`config.mk`:
```
export PLATFORM = ihp-sg13g2
export DESIGN_NAME = l1_miss_arbiter
export DESIGN_NICKNAME = d
export VERILOG_FILES = /design/src/rtl/mem_pkg.sv /design/src/rtl/miss_pend_slot.sv /design/src/rtl/l1_miss_arbiter.sv
export SDC_FILE = /design/constraint.sdc
export NUM_CORES = 1
export LEC_CHECK = 0
export BUFFER_PORTS_ARGS = -buffer_cell sg13g2_buf_2
export CORE_AREA = 20 20 570 573
export CTS_BUF_LIST = sg13g2_buf_2 sg13g2_buf_4 sg13g2_buf_8
export DETAILED_ROUTE_END_ITERATION = 12
export DIE_AREA = 0 0 590 593
export GPL_TIMING_DRIVEN = 0
export PLACE_DENSITY_LB_ADDON = 0.12
export SLEW_MARGIN = 20
export SYNTH_ARGS = -nofsm -noshare
export SYNTH_HDL_FRONTEND = slang
export SYNTH_SLANG_ARGS = --single-unit
```
`constraint.sdc`:
```
create_clock -name clk -period 2.02 [get_ports clk]
set_input_delay 0.404 -clock clk [delete_from_list [all_inputs] [get_ports clk]]
set_output_delay 0.404 -clock clk [all_outputs]
set_load 0.01 [all_outputs]
```
`src/rtl/mem_pkg.sv`:
```
// Shared definitions for the L1 miss arbiter: FSM state encoding,
// requester IDs and refill line geometry.
package mem_pkg;

    typedef enum logic [1:0] {
        ST_IDLE = 2'd0,
        ST_REQ  = 2'd1,
        ST_WAIT = 2'd2,
        ST_RESP = 2'd3
    } state_t;

    localparam logic REQ_ICACHE = 1'b0;
    localparam logic REQ_DCACHE = 1'b1;

    localparam int LINE_SIZE    = 512;
    localparam int OFFSET_WIDTH = 6;

endpackage

```
`src/rtl/miss_pend_slot.sv`:
```
// One outstanding-miss slot: holds a pending bit plus the captured address,
// and flags misses that arrive while the slot is already occupied.
module miss_pend_slot #(
    parameter int ADDR_WIDTH = 64
) (
    input  logic                  clk,
    input  logic                  rst,
    input  logic                  i_set,
    input  logic [ADDR_WIDTH-1:0] i_addr,
    input  logic                  i_clear,
    output logic                  o_pend,
    output logic [ADDR_WIDTH-1:0] o_addr,
    output logic                  o_drop
);

    logic                  r_pend;
    logic [ADDR_WIDTH-1:0] r_addr;

    // A miss landing in the same cycle the slot is released re-arms it.
    always_ff @(posedge clk) begin
        if (rst) begin
            r_pend <= 1'b0;
            r_addr <= '0;
        end else if (i_set && (!r_pend || i_clear)) begin
            r_pend <= 1'b1;
            r_addr <= i_addr;
        end else if (i_clear) begin
            r_pend <= 1'b0;
        end
    end

    assign o_pend = r_pend;
    assign o_addr = r_addr;
    assign o_drop = i_set && r_pend && !i_clear;

endmodule

```
`src/rtl/l1_miss_arbiter.sv`:
```
// Round-robin arbiter sharing one memory refill port between the Icache and
// Dcache miss paths, with a single outstanding line read at a time.
module l1_miss_arbiter #(
    parameter int ADDR_WIDTH   = 64,
    parameter int LINE_SIZE    = mem_pkg::LINE_SIZE,
    parameter int OFFSET_WIDTH = mem_pkg::OFFSET_WIDTH
) (
    input  logic                  clk,
    input  logic                  rst,
    input  logic                  icache_miss_valid_i,
    input  logic [ADDR_WIDTH-1:0] icache_miss_addr_i,
    input  logic                  dcache_miss_valid_i,
    input  logic [ADDR_WIDTH-1:0] dcache_miss_addr_i,
    output logic                  mem_req_valid_o,
    input  logic                  mem_req_ready_i,
    output logic [ADDR_WIDTH-1:0] mem_req_addr_o,
    output logic                  mem_req_id_o,
    input  logic                  mem_resp_valid_i,
    input  logic [LINE_SIZE-1:0]  mem_resp_data_i,
    output logic                  refill_icache_valid_o,
    output logic [LINE_SIZE-1:0]  refill_icache_data_o,
    output logic                  refill_dcache_valid_o,
    output logic [LINE_SIZE-1:0]  refill_dcache_data_o,
    output logic                  err_o
);

    import mem_pkg::*;

    state_t                r_state;
    state_t                w_state_next;
    logic                  r_req_id;
    logic [ADDR_WIDTH-1:0] r_req_addr;
    logic                  r_last_grant;
    logic [LINE_SIZE-1:0]  r_line;
    logic                  r_err;

    logic [1:0]            w_miss_valid;
    logic [1:0]            w_pend;
    logic [1:0]            w_clear;
    logic [1:0]            w_drop;
    logic [ADDR_WIDTH-1:0] w_miss_addr [2];
    logic [ADDR_WIDTH-1:0] w_pend_addr [2];
    logic                  w_grant_id;
    logic [ADDR_WIDTH-1:0] w_grant_addr;
    logic                  w_grant;

    // Slot index equals requester ID: 0 = Icache, 1 = Dcache.
    assign w_miss_valid   = {dcache_miss_valid_i, icache_miss_valid_i};
    assign w_miss_addr[0] = icache_miss_addr_i;
    assign w_miss_addr[1] = dcache_miss_addr_i;

    genvar gi;
    generate
        for (gi = 0; gi < 2; gi++) begin : g_slot
            assign w_clear[gi] = (r_state == ST_RESP) && (int'(r_req_id) == gi);

            miss_pend_slot #(
                .ADDR_WIDTH (ADDR_WIDTH)
            ) u_slot (
                .clk     (clk),
                .rst     (rst),
                .i_set   (w_miss_valid[gi]),
                .i_addr  (w_miss_addr[gi]),
                .i_clear (w_clear[gi]),
                .o_pend  (w_pend[gi]),
                .o_addr  (w_pend_addr[gi]),
                .o_drop  (w_drop[gi])
            );
        end
    endgenerate

    // On a tie the requester that did not win last time gets the port.
    always_comb begin
        w_grant_id = REQ_DCACHE;
        if (&w_pend) begin
            w_grant_id = ~r_last_grant;
        end else if (w_pend[0]) begin
            w_grant_id = REQ_ICACHE;
        end
    end

    assign w_grant_addr = w_grant_id ? w_pend_addr[1] : w_pend_addr[0];
    assign w_grant      = (r_state == ST_IDLE) && (|w_pend);

    always_ff @(posedge clk) begin
        if (rst) begin
            r_state <= ST_IDLE;
        end else begin
            r_state <= w_state_next;
        end
    end

    always_comb begin
        w_state_next = r_state;
        case (r_state)
            ST_IDLE: if (|w_pend)          w_state_next = ST_REQ;
            ST_REQ:  if (mem_req_ready_i)  w_state_next = ST_WAIT;
            ST_WAIT: if (mem_resp_valid_i) w_state_next = ST_RESP;
            ST_RESP:                       w_state_next = ST_IDLE;
            default:                       w_state_next = ST_IDLE;
        endcase
    end

    always_comb begin
        mem_req_valid_o       = 1'b0;
        refill_icache_valid_o = 1'b0;
        refill_dcache_valid_o = 1'b0;
        case (r_state)
            ST_REQ:  mem_req_valid_o = 1'b1;
            ST_RESP: begin
                refill_icache_valid_o = (r_req_id == REQ_ICACHE);
                refill_dcache_valid_o = (r_req_id == REQ_DCACHE);
            end
            default: ;
        endcase
    end

    // Request regs hold the line-aligned address so it stays stable in REQ.
    always_ff @(posedge clk) begin
        if (rst) begin
            r_req_id     <= REQ_ICACHE;
            r_req_addr   <= '0;
            r_last_grant <= REQ_DCACHE;
            r_line       <= '0;
            r_err        <= 1'b0;
        end else begin
            if (w_grant) begin
                r_req_id     <= w_grant_id;
                r_req_addr   <= {w_grant_addr[ADDR_WIDTH-1:OFFSET_WIDTH], {OFFSET_WIDTH{1'b0}}};
                r_last_grant <= w_grant_id;
            end
            if ((r_state == ST_WAIT) && mem_resp_valid_i) begin
                r_line <= mem_resp_data_i;
            end
            if ((|w_drop) || (mem_resp_valid_i && (r_state != ST_WAIT))) begin
                r_err <= 1'b1;
            end
        end
    end

    assign mem_req_addr_o       = r_req_addr;
    assign mem_req_id_o         = r_req_id;
    assign refill_icache_data_o = r_line;
    assign refill_dcache_data_o = r_line;
    assign err_o                = r_err;

endmodule

```
**Word-level counts from Yosys, hierarchy flattened**

Cells that the tools add are included.

- Register bits after elaboration: 705
- Input bits: 646
- Output and inout port bits: 1093
- Word-level logic and storage cells: 59

- Equality and inequality tests: 7
- Muxes and demuxes: 14
- Bitwise logic cells: 3
- Reduce and logical (&&, ||, !) cells: 25

Operators by type and width:

| cell | number |
|---|---|
| 2-to-1 mux 64 bit | 1 |
| logical AND 1 bit | 11 |
| 2-to-1 mux 1 bit | 9 |
| case mux 2 bit (4 select lines) | 1 |
| 2-to-1 mux 2 bit | 3 |
| inequality test 2 bit, second input constant | 3 |
| == test 2 bit, second input constant | 2 |
| zero test 1 bit | 4 |
| nonzero test 2 bit | 2 |
| OR reduction 2 bit | 2 |
| logical OR 1 bit | 3 |
| NOT 1 bit | 3 |
| AND reduction 3 bit | 1 |
| == test 2 x 1 -> 1 bit, second input constant | 1 |
| zero test 2 bit | 1 |
| inequality test 2 x 1 -> 1 bit, second input constant | 1 |
| AND reduction 2 bit | 1 |

**Logic depth before layout (Yosys ltp)**

Gate-level depths: netlist of run 1.

- Depth after elaboration: 6
- Gate-level depth with buffers: 10
- Mapped depth without buffers: 5

**Cells and area by module**

A second synthesis of run 1 with hierarchy kept.

- Cell total of the unflattened synthesis: 3188
- Area, all modules: 64104.6 µm²

Modules (own cells, without submodules):

| module | times used | cells an instance | area an instance (µm²) | seq. area each (µm²) |
|---|---|---|---|---|
| l1_miss_arbiter | 1 | 2618 | 52067.8 | 28168.6 |
| miss_pend_slot | 2 | 285 | 6018.4 | 3184.3 |

**Least setup slack after synthesis of run 1**

No wires, ideal clock.

- Path kind: register to register
- From: register r_state[0]
- To: register g_slot[1].u_slot.r_addr[50]
- Setup time: 128 ps
- Arrival: 929 ps
- Data required time: 1892 ps
- Path slack: 963 ps
- Stages on the path, launching flop included: 11
- Buffers on the path: 5
- Clock period less this slack: 1057 ps
- Cells stage by stage: dfrbpq_1 > buf_16 > nand3_1 > buf_4 > inv_4 > o21ai_1 > buf_8 > buf_16 > buf_16 > nand2_2 > a21oi_2

- Word-level cells in the longest chain between the ends: 4

Ends and longest elaborated chain:

| element | RTL line | source |
|---|---|---|
| from (decl) | l1_miss_arbiter.sv:29 | `state_t r_state;` |
| from (signal assigned) | l1_miss_arbiter.sv:89 | `r_state <= w_state_next;` |
| == test 2 bit | l1_miss_arbiter.sv:55 | `assign w_clear[gi] = (r_state == ST_RESP) && (int'(r_req_id) == gi);` |
| logical AND 1 bit | l1_miss_arbiter.sv:55 |  |
| logical OR 1 bit | miss_pend_slot.sv:24 | `end else if (i_set && (!r_pend \|\| i_clear)) begin` |
| logical AND 1 bit | miss_pend_slot.sv:24 |  |
| to (signal assigned) | miss_pend_slot.sv:26 | `r_addr <= i_addr;` |
| to (decl) | miss_pend_slot.sv:17 | `logic [ADDR_WIDTH-1:0] r_addr;` |

No other way between the ends.
A chain may end at the register's enable or synchronous reset.

**Worst setup path after layout of run 1**

- From: register g_slot[1].u_slot.r_pend
- To: register r_req_addr[24] (netlist: mem_req_addr_o[24])

- Word-level cells in the longest chain between the ends: 3
- Elaborated cells on any way between the ends: 5
- Classes of those cells: mux (2); reduce/logical (3)

Ends and longest elaborated chain:

| element | RTL line | source |
|---|---|---|
| from (decl) | miss_pend_slot.sv:16 | `logic r_pend;` |
| from (signal assigned) | miss_pend_slot.sv:22 | `r_pend <= 1'b0;` |
| from (signal assigned) | miss_pend_slot.sv:25 | `r_pend <= 1'b1;` |
| from (signal assigned) | miss_pend_slot.sv:28 | `r_pend <= 1'b0;` |
| AND reduction 2 bit | l1_miss_arbiter.sv:75 | `if (&w_pend) begin` |
| 2-to-1 mux 1 bit | l1_miss_arbiter.sv:75 |  |
| 2-to-1 mux 64 bit | l1_miss_arbiter.sv:82 | `assign w_grant_addr = w_grant_id ? w_pend_addr[1] : w_pend_addr[0];` |
| to (signal assigned) | l1_miss_arbiter.sv:129 | `r_req_addr <= {w_grant_addr[ADDR_WIDTH-1:OFFSET_WIDTH], {OFFSET_WIDTH{1'b0}}};` |
| to (decl) | l1_miss_arbiter.sv:32 | `logic [ADDR_WIDTH-1:0] r_req_addr;` |

Parallel ways exist; a longest one is shown, timed or not.

==> results of run 1 <==
==> cell type report <==
type	instances	area [sq um]	area share [%]
repair buffers	2429	25130	25.49
clock inverters	9	52.62	0.05339
tie cells	699	5073	5.147
diodes	1	5.443	0.005523
multi-input cells	2088	21780	22.09
plain buffers	763	9237	9.372
clock buffers	113	2665	2.704
inverters	123	675.0	0.6848
flip-flops and latches	693	33950	34.45
==> power groups by stage <==
stage	clock, uW	combinational (uW)	sequential [uW]
after global placement	0	3110	19600
after global routing	8810	4200	19400
after floorplan	0	1530	19600
final	8130	3890	19400
after detailed placement	0	3260	19600
after CTS	8280	3270	19400
==> layer usage <==
layer / track usage, % / share of wire (%) / wire [um]
Metal5: 0.3167 / 0.82 / 2558
Metal4: 0.5372 / 2.1 / 6706
Metal3: 19.42 / 48 / 149200
Metal2: 24.08 / 49 / 153500
==> synth_stat cells <==
master | count | area (sq um)
a21o_1 | 1 | 12.70
a21oi_1 | 189 | 1715
a21oi_2 | 502 | 7287
a221oi_1 | 1 | 14.52
and2_1 | 3 | 27.22
and2_2 | 1 | 10.89
buf_1 | 588 | 4267
buf_16 | 59 | 2676
buf_2 | 8 | 72.58
buf_4 | 36 | 522.5
buf_8 | 72 | 1698
dfrbpq_1 | 693 | 33950
inv_1 | 122 | 664.1
inv_4 | 1 | 10.89
mux2_1 | 60 | 1089
mux2_2 | 1 | 19.96
nand2_1 | 756 | 5487
nand2_2 | 501 | 5454
nand3_1 | 2 | 18.14
nand3b_1 | 1 | 12.70
nor2_1 | 5 | 36.29
nor2b_1 | 1 | 9.072
nor2b_2 | 1 | 12.70
nor3_1 | 1 | 9.072
o21ai_1 | 61 | 553.4
or2_1 | 1 | 9.072
tiehi | 1 | 7.258
tielo | 1 | 7.258
==> sequential cells by signal (all words and copies together) (netlist names) <==
name / flops
err_o: 1
g_slot.u_slot.o_addr: 116
g_slot.u_slot.o_pend: 2
mem_req_addr_o: 58
mem_req_id_o: 1
r_last_grant: 1
r_state: 2
refill_dcache_data_o: 512
==> metrics by stage <==
step                      cell area (sq um)  utilization, %  power (uW)
final                                 98560           32.72       31450
after global routing                  98550           32.72       32450
after CTS                             90940           30.19       30980
after detailed placement              87990           29.21       22890
after global placement                86310           28.65       22730
after floorplan                       70710               -       21110
==> path summary, 6_finish.rpt <==
kind	startpoint	cells after the start	endpoint	slack [ps]
max	g_slot[1].u_slot.o_pend	10	mem_req_addr_o[24]	150
min	dcache_miss_addr_i[55]	3	g_slot[1].u_slot.o_addr[55]	150
max reg2reg	g_slot[1].u_slot.o_pend	10	mem_req_addr_o[24]	150
min reg2reg	g_slot[0].u_slot.o_addr[53]	2	g_slot[0].u_slot.o_addr[53]	300
==> logic make-up after synthesis <==
kind of cell	after synthesis	synth area share [%]
mux	61	1.689
other cells	2	0.02211
simple gates	1273	16.89
compound gates	754	14.59
buf+inv	886	15.10
flops	693	51.71
==> critical path, delay by kind of cell, from the launching register on <==
kind,cells,cell delay [ps]
buf+inv,7,1250
simple gates,2,190
flops,1,180
compound gates,1,110
==> what timing repair did <==
item | in CTS | in global routing
endpoints found under the hold margin | 13 | 465
hold buffers | 13 | 465
endpoints found under the setup margin | 413 | 33
gates resized for setup | 11 | 4
==> impl_metrics.py, run 1 <==
metrics = {
    "place": {
        "dpl.hpwl_um": 272800,
        "io_buffers": 1719,
        "place_congestion": 0.6795,
        "place_ws_ps": -542.7,
        "place_inst": 6317,
    },
    "sta": {
        "drv_fanout": 1,
        "rsz0062_at_grt": "false",
        "whs_ps": 152.1,
        "worstMarginPinSlew_ps": 475.1,
        "finalMaxSlewViolations": 0,
        "slew_headroom_pct": 81.05,
        "finalSetupTns_ps": 0,
        "fin_skew_ps": 26.51,
        "period_share_pct": 92.51,
        "fin_ws_ps": 151.3,
        "fin_crit_ps": 1869,
        "setup_viol": 0,
        "fmax_ghz": 0.5351,
        "finalHoldViolations": 0,
    },
    "floorplanning": {
        "die_area_sq_um": 349900,
        "nWellTaps": 0,
        "initial_core_util_pct": 21.79,
        "core_sq_um": 301200,
        "num_rows": 145,
        "ios": 1739,
        "die_h_um": 593,
        "fp.dieW_um": 590,
    },
    "worst_setup_path": {
        "cp_common_cell": "buf_8",
        "cp.required_ps": 2310,
        "slowest_stage": "buf_1",
        "crit_path_max_fanout": 8,
        "worstPathCellList": "buf_4, nor2_1, nor3_1, buf_8, buf_2, buf_8, buf_1, buf_8, buf_1, a21oi_1",
        "cp_slowest_stage_delay_ps": 300,
        "arrival_ps": 2160,
        "cp-start-kind": "flip-flop",
        "crit_path_end_kind": "flip-flop",
        "crit_type": "flip-flop to flip-flop",
    },
    "layout": {
        "syn_to_final_growth_pct": 50.12,
        "fillers": 20110,
        "drive_gt1_share_pct": 43.76,
        "final_nets": 7548,
        "final_cell_mix": "1734 x buf_2, 809 x buf_1, 756 x nand2_1",
        "final_common_cell": "buf_2",
        "stdcell_count": 6918,
    },
    "drt": {
        "num_vias": 34350,
        "totalWireLength_um": 312000,
        "detail-route-antenna-nets": 0,
        "wire_per_inst_um": 45.10,
        "drc_errors": 0,
        "drt_iter0_drc": 1533,
        "via_per_inst": 4.966,
        "drtPass1Iterations": 4,
    },
    "power": {
        "switchingPower_uw": 6241,
        "combPwrFrac_pct": 12.4,
        "pwr-share-clk_pct": 25.9,
        "seq_power_share_pct": 61.8,
        "leakage_uw": 13.30,
        "p_per_area_nw_per_um2": 319.1,
        "max-vdd-ir-drop_v": 0.01076,
        "power.internal_uw": 25190,
        "switching_share_pct": 19.85,
    },
    "run": {
        "drv_cap": 0,
    },
    "global_route": {
        "grt_antenna_before_repair": 10,
        "overflow": 0,
        "grt_pass1_wl_um": 393000,
        "grt_max_degree": 17,
        "grt_pass1_vias": 35370,
        "grtUsageTotal_pct": 11.00,
    },
    "clock_tree": {
        "root_buffer": "buf_8",
        "clkSlewWorstSetupHoldPaths_ps": 40,
        "cts_tree": "done",
        "cts.sinks": 693,
        "numCtsBuffers": 105,
        "htree_levels": 4,
        "clockBufferDepth": 3,
        "clock_latency_ps": 440,
        "cts_setup_buffers": 0,
    },
    "yosys": {
        "yosysUniqueCellTypes": 28,
        "seq_area_frac_synth_pct": 51.71,
        "syn-mean-instance-area_sq_um": 17.89,
        "ys_ff_latch": 693,
        "netlist_area_sq_um": 65650,
        "synth_cells": 3669,
        "yosys_warnings": 1,
    },
    "run_status": {
        "violations": "fanout limit",
        "status": "finished, violations left",
    },
    "hold_path": {
        "hold_class": "input port to flip-flop",
    },
}
No activity file was read; power rests on OpenSTA's default activity.
==> run 2: changes to the inputs <==
SETUP_SLACK_MARGIN = 0.5   (was unset)
TNS_END_PERCENT = 20   (was unset)
==> run 2 against run 1 <==
Compared with the run above: the run still ends with fanout limit unresolved; largest power group unchanged; core utilization is 0.23 points higher; maximum frequency grew 22%; largest cell class unchanged; sequential power about the same; flip-flop and latch count is the same.
==> impl_metrics.py, run 2 (same netlist as run 1, synthesis figures left out) <==
metrics = {
    "sta": {
        "slew_headroom_pct": 81.94,
        "finalMaxSlewViolations": 0,
        "rsz0062_at_grt": "true",
        "period_share_pct": 75.67,
        "setup_viol": 0,
        "worstMarginPinSlew_ps": 452.9,
        "fmax_ghz": 0.6543,
        "fin_skew_ps": 23.18,
        "finalHoldViolations": 0,
        "fin_crit_ps": 1528,
        "drv_fanout": 1,
        "whs_ps": 151.3,
    },
    "layout": {
        "largest_reg_flops": 512,
        "final_common_cell": "buf_2",
        "drive_gt1_share_pct": 45.20,
        "final_area_sq_um": 99240,
        "stdcell_count": 6922,
        "syn_to_final_growth_pct": 51.16,
        "post-route-util_pct": 32.94,
        "final_cell_mix": "1783 x buf_2, 755 x nand2_1, 725 x buf_1",
        "final_nets": 7552,
    },
    "place": {
        "io_buffers": 1719,
        "place_area_sq_um": 87990,
        "place_congestion": 0.6795,
        "dpl.hpwl_um": 272800,
        "place_inst": 6317,
    },
    "drt": {
        "drc_errors": 0,
        "totalWireLength_um": 312000,
        "wire_per_inst_um": 45.08,
        "detail-route-antenna-nets": 0,
        "via_per_inst": 4.967,
        "drtPass1Iterations": 4,
        "drt_iter0_drc": 1552,
        "num_vias": 34390,
    },
    "power": {
        "leakage_uw": 13.28,
        "p_per_area_nw_per_um2": 317.3,
        "max-vdd-ir-drop_v": 0.01084,
    },
    "global_route": {
        "grt_max_degree": 17,
        "overflow": 0,
        "grt_antenna_before_repair": 10,
        "grtUsageTotal_pct": 11.01,
        "grt_pass1_wl_um": 393200,
        "grt_pass1_vias": 35390,
    },
    "hold_path": {
        "hold_class": "input port to flip-flop",
    },
    "run": {
        "drv_cap": 0,
    },
    "clock_tree": {
        "cts.sinks": 693,
        "clock_latency_ps": 430,
        "clkSlewWorstSetupHoldPaths_ps": 40,
        "cts_tree": "done",
        "numCtsBuffers": 105,
        "htree_levels": 4,
        "root_buffer": "buf_8",
        "clockBufferDepth": 3,
    },
    "worst_setup_path": {
        "cp_common_cell": "buf_1",
        "worstPathCellList": "buf_8, buf_16, buf_2, buf_2, buf_1, buf_1, buf_1, a21oi_2",
        "slowest_stage": "buf_1",
        "cp_num_buf_inv": 7,
        "arrival_ps": 1820,
        "cp_slowest_stage_delay_ps": 290,
        "cp.required_ps": 2310,
        "cp-start-kind": "input port",
        "crit_path_end_kind": "flip-flop",
        "crit_path_max_fanout": 8,
        "crit_type": "input port to flip-flop",
        "cpLargestDelayFamily": "buffers and inverters",
    },
    "floorplanning": {
        "die_h_um": 593,
        "nWellTaps": 0,
        "die_area_sq_um": 349900,
        "num_rows": 145,
        "ios": 1739,
        "fp.dieW_um": 590,
        "initial_core_util_pct": 21.79,
        "core_sq_um": 301200,
    },
    "run_status": {
        "violations": "fanout limit",
        "status": "finished, violations left",
    },
}
run 2: path summary, 6_finish.rpt:
| kind | start | end | slack, ps | cells past startpoint |
|---|---|---|---|---|
| max | rst | refill_dcache_data_o[342] | 490 | 8 |
| min | mem_resp_data_i[501] | refill_dcache_data_o[501] | 150 | 3 |
| max reg2reg | r_state[1] | refill_dcache_data_o[331] | 510 | 11 |
| min reg2reg | g_slot[0].u_slot.o_addr[47] | g_slot[0].u_slot.o_addr[47] | 300 | 2 |
run 2: worst min-delay path: stages:
cell     delay (ps)
buf_2            60
nand2_2          30
a21oi_2          40
run 2: repair_timing:
action | in CTS | in global routing
hold buffers | 13 | 464
gates resized for setup | 118 | 60
setup buffers | 0 | 5
pin swaps | 0 | 3
hold endpoints to repair | 13 | 464
endpoints found under the setup margin | 608 | 497
run 2: layer usage:
metal / track usage, % / vias up / routed length (um)
Metal1: - / 17600 / -
Metal2: 24.09 / 16160 / 153400
Metal4: 0.5372 / 64 / 7035
Metal3: 19.42 / 566 / 149000
Metal5: 0.3167 / - / 2608
run 2: area by class of cell:
type                    count  area (sq um)
fillers                 20060        202000
flip-flops and latches    693         33970
clock buffers             113          2665
plain buffers             763          9322
diodes                      1         5.443
multi-input cells        2088         21780
inverters                 123         680.4
repair buffers           2433         25690
clock inverters             9         52.62
tie cells                 699          5073
run 2: report_power, final:
group	switching, uW	total, uW	internal, uW
Combinational	1990	3940	1940
Sequential	263	19400	19200
Clock	3990	8130	4130
Total	6240	31500	25200
run 2: through the flow:
| step | power, uW | setup slack (ps) | TNS, ps |
|---|---|---|---|
| after floorplan | 21110 | 962.9 | 0 |
| after global placement | 22730 | 278.6 | 0 |
| after detailed placement | 22890 | -542.7 | -144080 |
| after CTS | 31000 | 450.5 | 0 |
| after global routing | 32500 | 403.8 | 0 |
| final | 31490 | 491.6 | 0 |
==> run 3: changes to the inputs <==
CORE_AREA = 20 20 576 579   (was 20 20 570 573)
DIE_AREA = 0 0 596 599   (was 0 0 590 593)
clock period = 1.3 ns   (was 2.02 ns; I/O delays follow)
==> run 3 against run 2 <==
Compared with the run above: the flow finishes with violations (fanout limit, setup timing); wire length is essentially flat; die area grew 2.0%; cell count rose by 4.9%; setup slack worse by 500 ps; clock skew decreased by 8.6 ps; flip-flop and latch count did not move; via count up 2.3%; total power is 62% higher; combinational power is 97% higher.
==> impl_metrics.py, run 3 (same netlist as run 1, synthesis figures left out) <==
metrics = {
    "run_status": {
        "status": "finished, violations left",
        "violations": "fanout limit, setup timing",
    },
    "power": {
        "max-vdd-ir-drop_v": 0.02317,
        "leakage_uw": 13.22,
        "p_total_uw": 50900,
        "p_per_area_nw_per_um2": 444.4,
    },
    "floorplanning": {
        "core_sq_um": 308900,
        "num_rows": 147,
        "die_h_um": 599,
        "die_area_sq_um": 357000,
        "initial_core_util_pct": 21.26,
        "nWellTaps": 0,
        "fp.dieW_um": 596,
        "ios": 1739,
    },
    "worst_setup_path": {
        "cp-start-kind": "flip-flop",
        "crit_path_max_fanout": 8,
        "arrival_ps": 1600,
        "cp.required_ps": 1590,
        "crit_type": "flip-flop to flip-flop",
        "crit_path_end_kind": "flip-flop",
    },
    "clock_tree": {
        "cts_tree": "done",
        "clock_latency_ps": 430,
        "numCtsBuffers": 107,
        "cts.sinks": 693,
        "clkSlewWorstSetupHoldPaths_ps": 40,
        "root_buffer": "buf_8",
        "htree_levels": 4,
        "clockBufferDepth": 3,
    },
    "drt": {
        "num_vias": 35160,
        "via_per_inst": 4.840,
        "wl_metal4_um": 3604,
        "drc_errors": 0,
        "wl_metal3_um": 153500,
        "drt_iter0_drc": 1497,
        "totalWireLength_um": 311900,
        "detail-route-antenna-nets": 0,
        "wire_per_inst_um": 42.94,
        "drtPass1Iterations": 5,
        "drt-metal2-wl_um": 153200,
    },
    "layout": {
        "stdcell_count": 7264,
        "final_area_sq_um": 114500,
        "drive_gt1_share_pct": 51.41,
        "fillers": 19800,
        "regArea_sq_um": 34130,
        "final_nets": 7892,
        "final_common_cell": "buf_2",
        "syn_to_final_growth_pct": 74.45,
        "final_cell_mix": "1679 x buf_2, 729 x nand2_2, 693 x tiehi",
        "largest_reg_flops": 512,
        "multi_input_area_sq_um": 22850,
    },
    "global_route": {
        "grt_pass1_wl_um": 401100,
        "grt_max_degree": 17,
        "metal2_usage_pct": 23.58,
        "overflow": 0,
        "grt_antenna_before_repair": 7,
        "grt_use_metal3_pct": 19.52,
        "busiest_layer": "Metal2",
        "grtUsageTotal_pct": 10.78,
        "grt_pass1_vias": 37990,
        "use_metal4_pct": 0.1083,
    },
    "hold_path": {
        "hold_class": "input port to flip-flop",
    },
    "sta": {
        "period_share_pct": 100.3,
        "fin_skew_ps": 14.58,
        "fmax_ghz": 0.7670,
        "finalSetupTns_ps": -3.709,
        "whs_ps": 157.8,
        "worstMarginPinSlew_ps": 365.5,
        "finalHoldViolations": 0,
        "fin_ws_ps": -3.709,
        "setup_viol": 1,
        "fin_crit_ps": 1304,
        "drv_fanout": 1,
        "finalMaxSlewViolations": 0,
        "slew_headroom_pct": 85.42,
        "rsz0062_at_grt": "true",
    },
    "place": {
        "place_congestion": 0.6725,
        "place_inst": 6317,
        "dpl.hpwl_um": 267800,
        "place_area_sq_um": 88130,
        "io_buffers": 1719,
    },
    "run": {
        "drv_cap": 0,
    },
}
## run 3: routing by layer
metal / vias up / share of wire (%)
Metal1: 18300 / -
Metal2: 16430 / 49
Metal3: 407 / 49
Metal4: 28 / 1.2
Metal5: - / 0.50
## run 3: metrics by stage
stage               util, %  setup WS [ps]
finish                37.08         -3.709
global route          37.08         -152.0
CTS                   35.00         -92.75
detailed placement    28.53          -1482
global placement      27.99         -206.7
floorplan                 -          267.9
## run 3: power by group
| part | total [uW] | switching, uW | internal (uW) |
|---|---|---|---|
| Clock | 12900 | 6360 | 6560 |
| Sequential | 30200 | 409 | 29800 |
| Combinational | 7770 | 3430 | 4340 |
## run 3: final timing paths
path	startpoint	to	slack, ps	cells past startpoint
worst min register to register	g_slot[0].u_slot.o_addr[43]	g_slot[0].u_slot.o_addr[43]	290	2
worst min-delay path	rst	g_slot[1].u_slot.o_addr[21]	160	4
worst max register to register	r_state[0]	g_slot[0].u_slot.o_addr[58]	-4	12
worst max-delay path	r_state[0]	g_slot[0].u_slot.o_addr[58]	-4	12
## run 3: final cells by class
cell class | instances | area share [%]
repair buffers | 2771 | 32.73
flip-flops and latches | 693 | 29.80
tie cells | 699 | 4.429
clock buffers | 115 | 2.368
clock inverters | 11 | 0.07129
multi-input cells | 2088 | 19.95
plain buffers | 763 | 10.06
inverters | 123 | 0.6004
diodes | 1 | 0.004753
## run 3: worst max-delay path, cell delays in order (launching register included)
cell and delay, ps:
dfrbpq_2 200, buf_16 80, nand3b_1 80, buf_4 110, buf_1 90, a21o_1 130, buf_8 90, buf_16 80
buf_16 80, buf_16 70, buf_16 80, nand2_2 30, a21oi_1 60
## run 3: timing repair
item / 4_1_cts / 5_1_grt
pin swaps: 306 / 140
hold endpoints to repair: 632 / 1
hold buffers: 631 / 1
gates resized for setup: 695 / 686
endpoints found under the setup margin: 1780 / 1778
setup buffers: 71 / 117
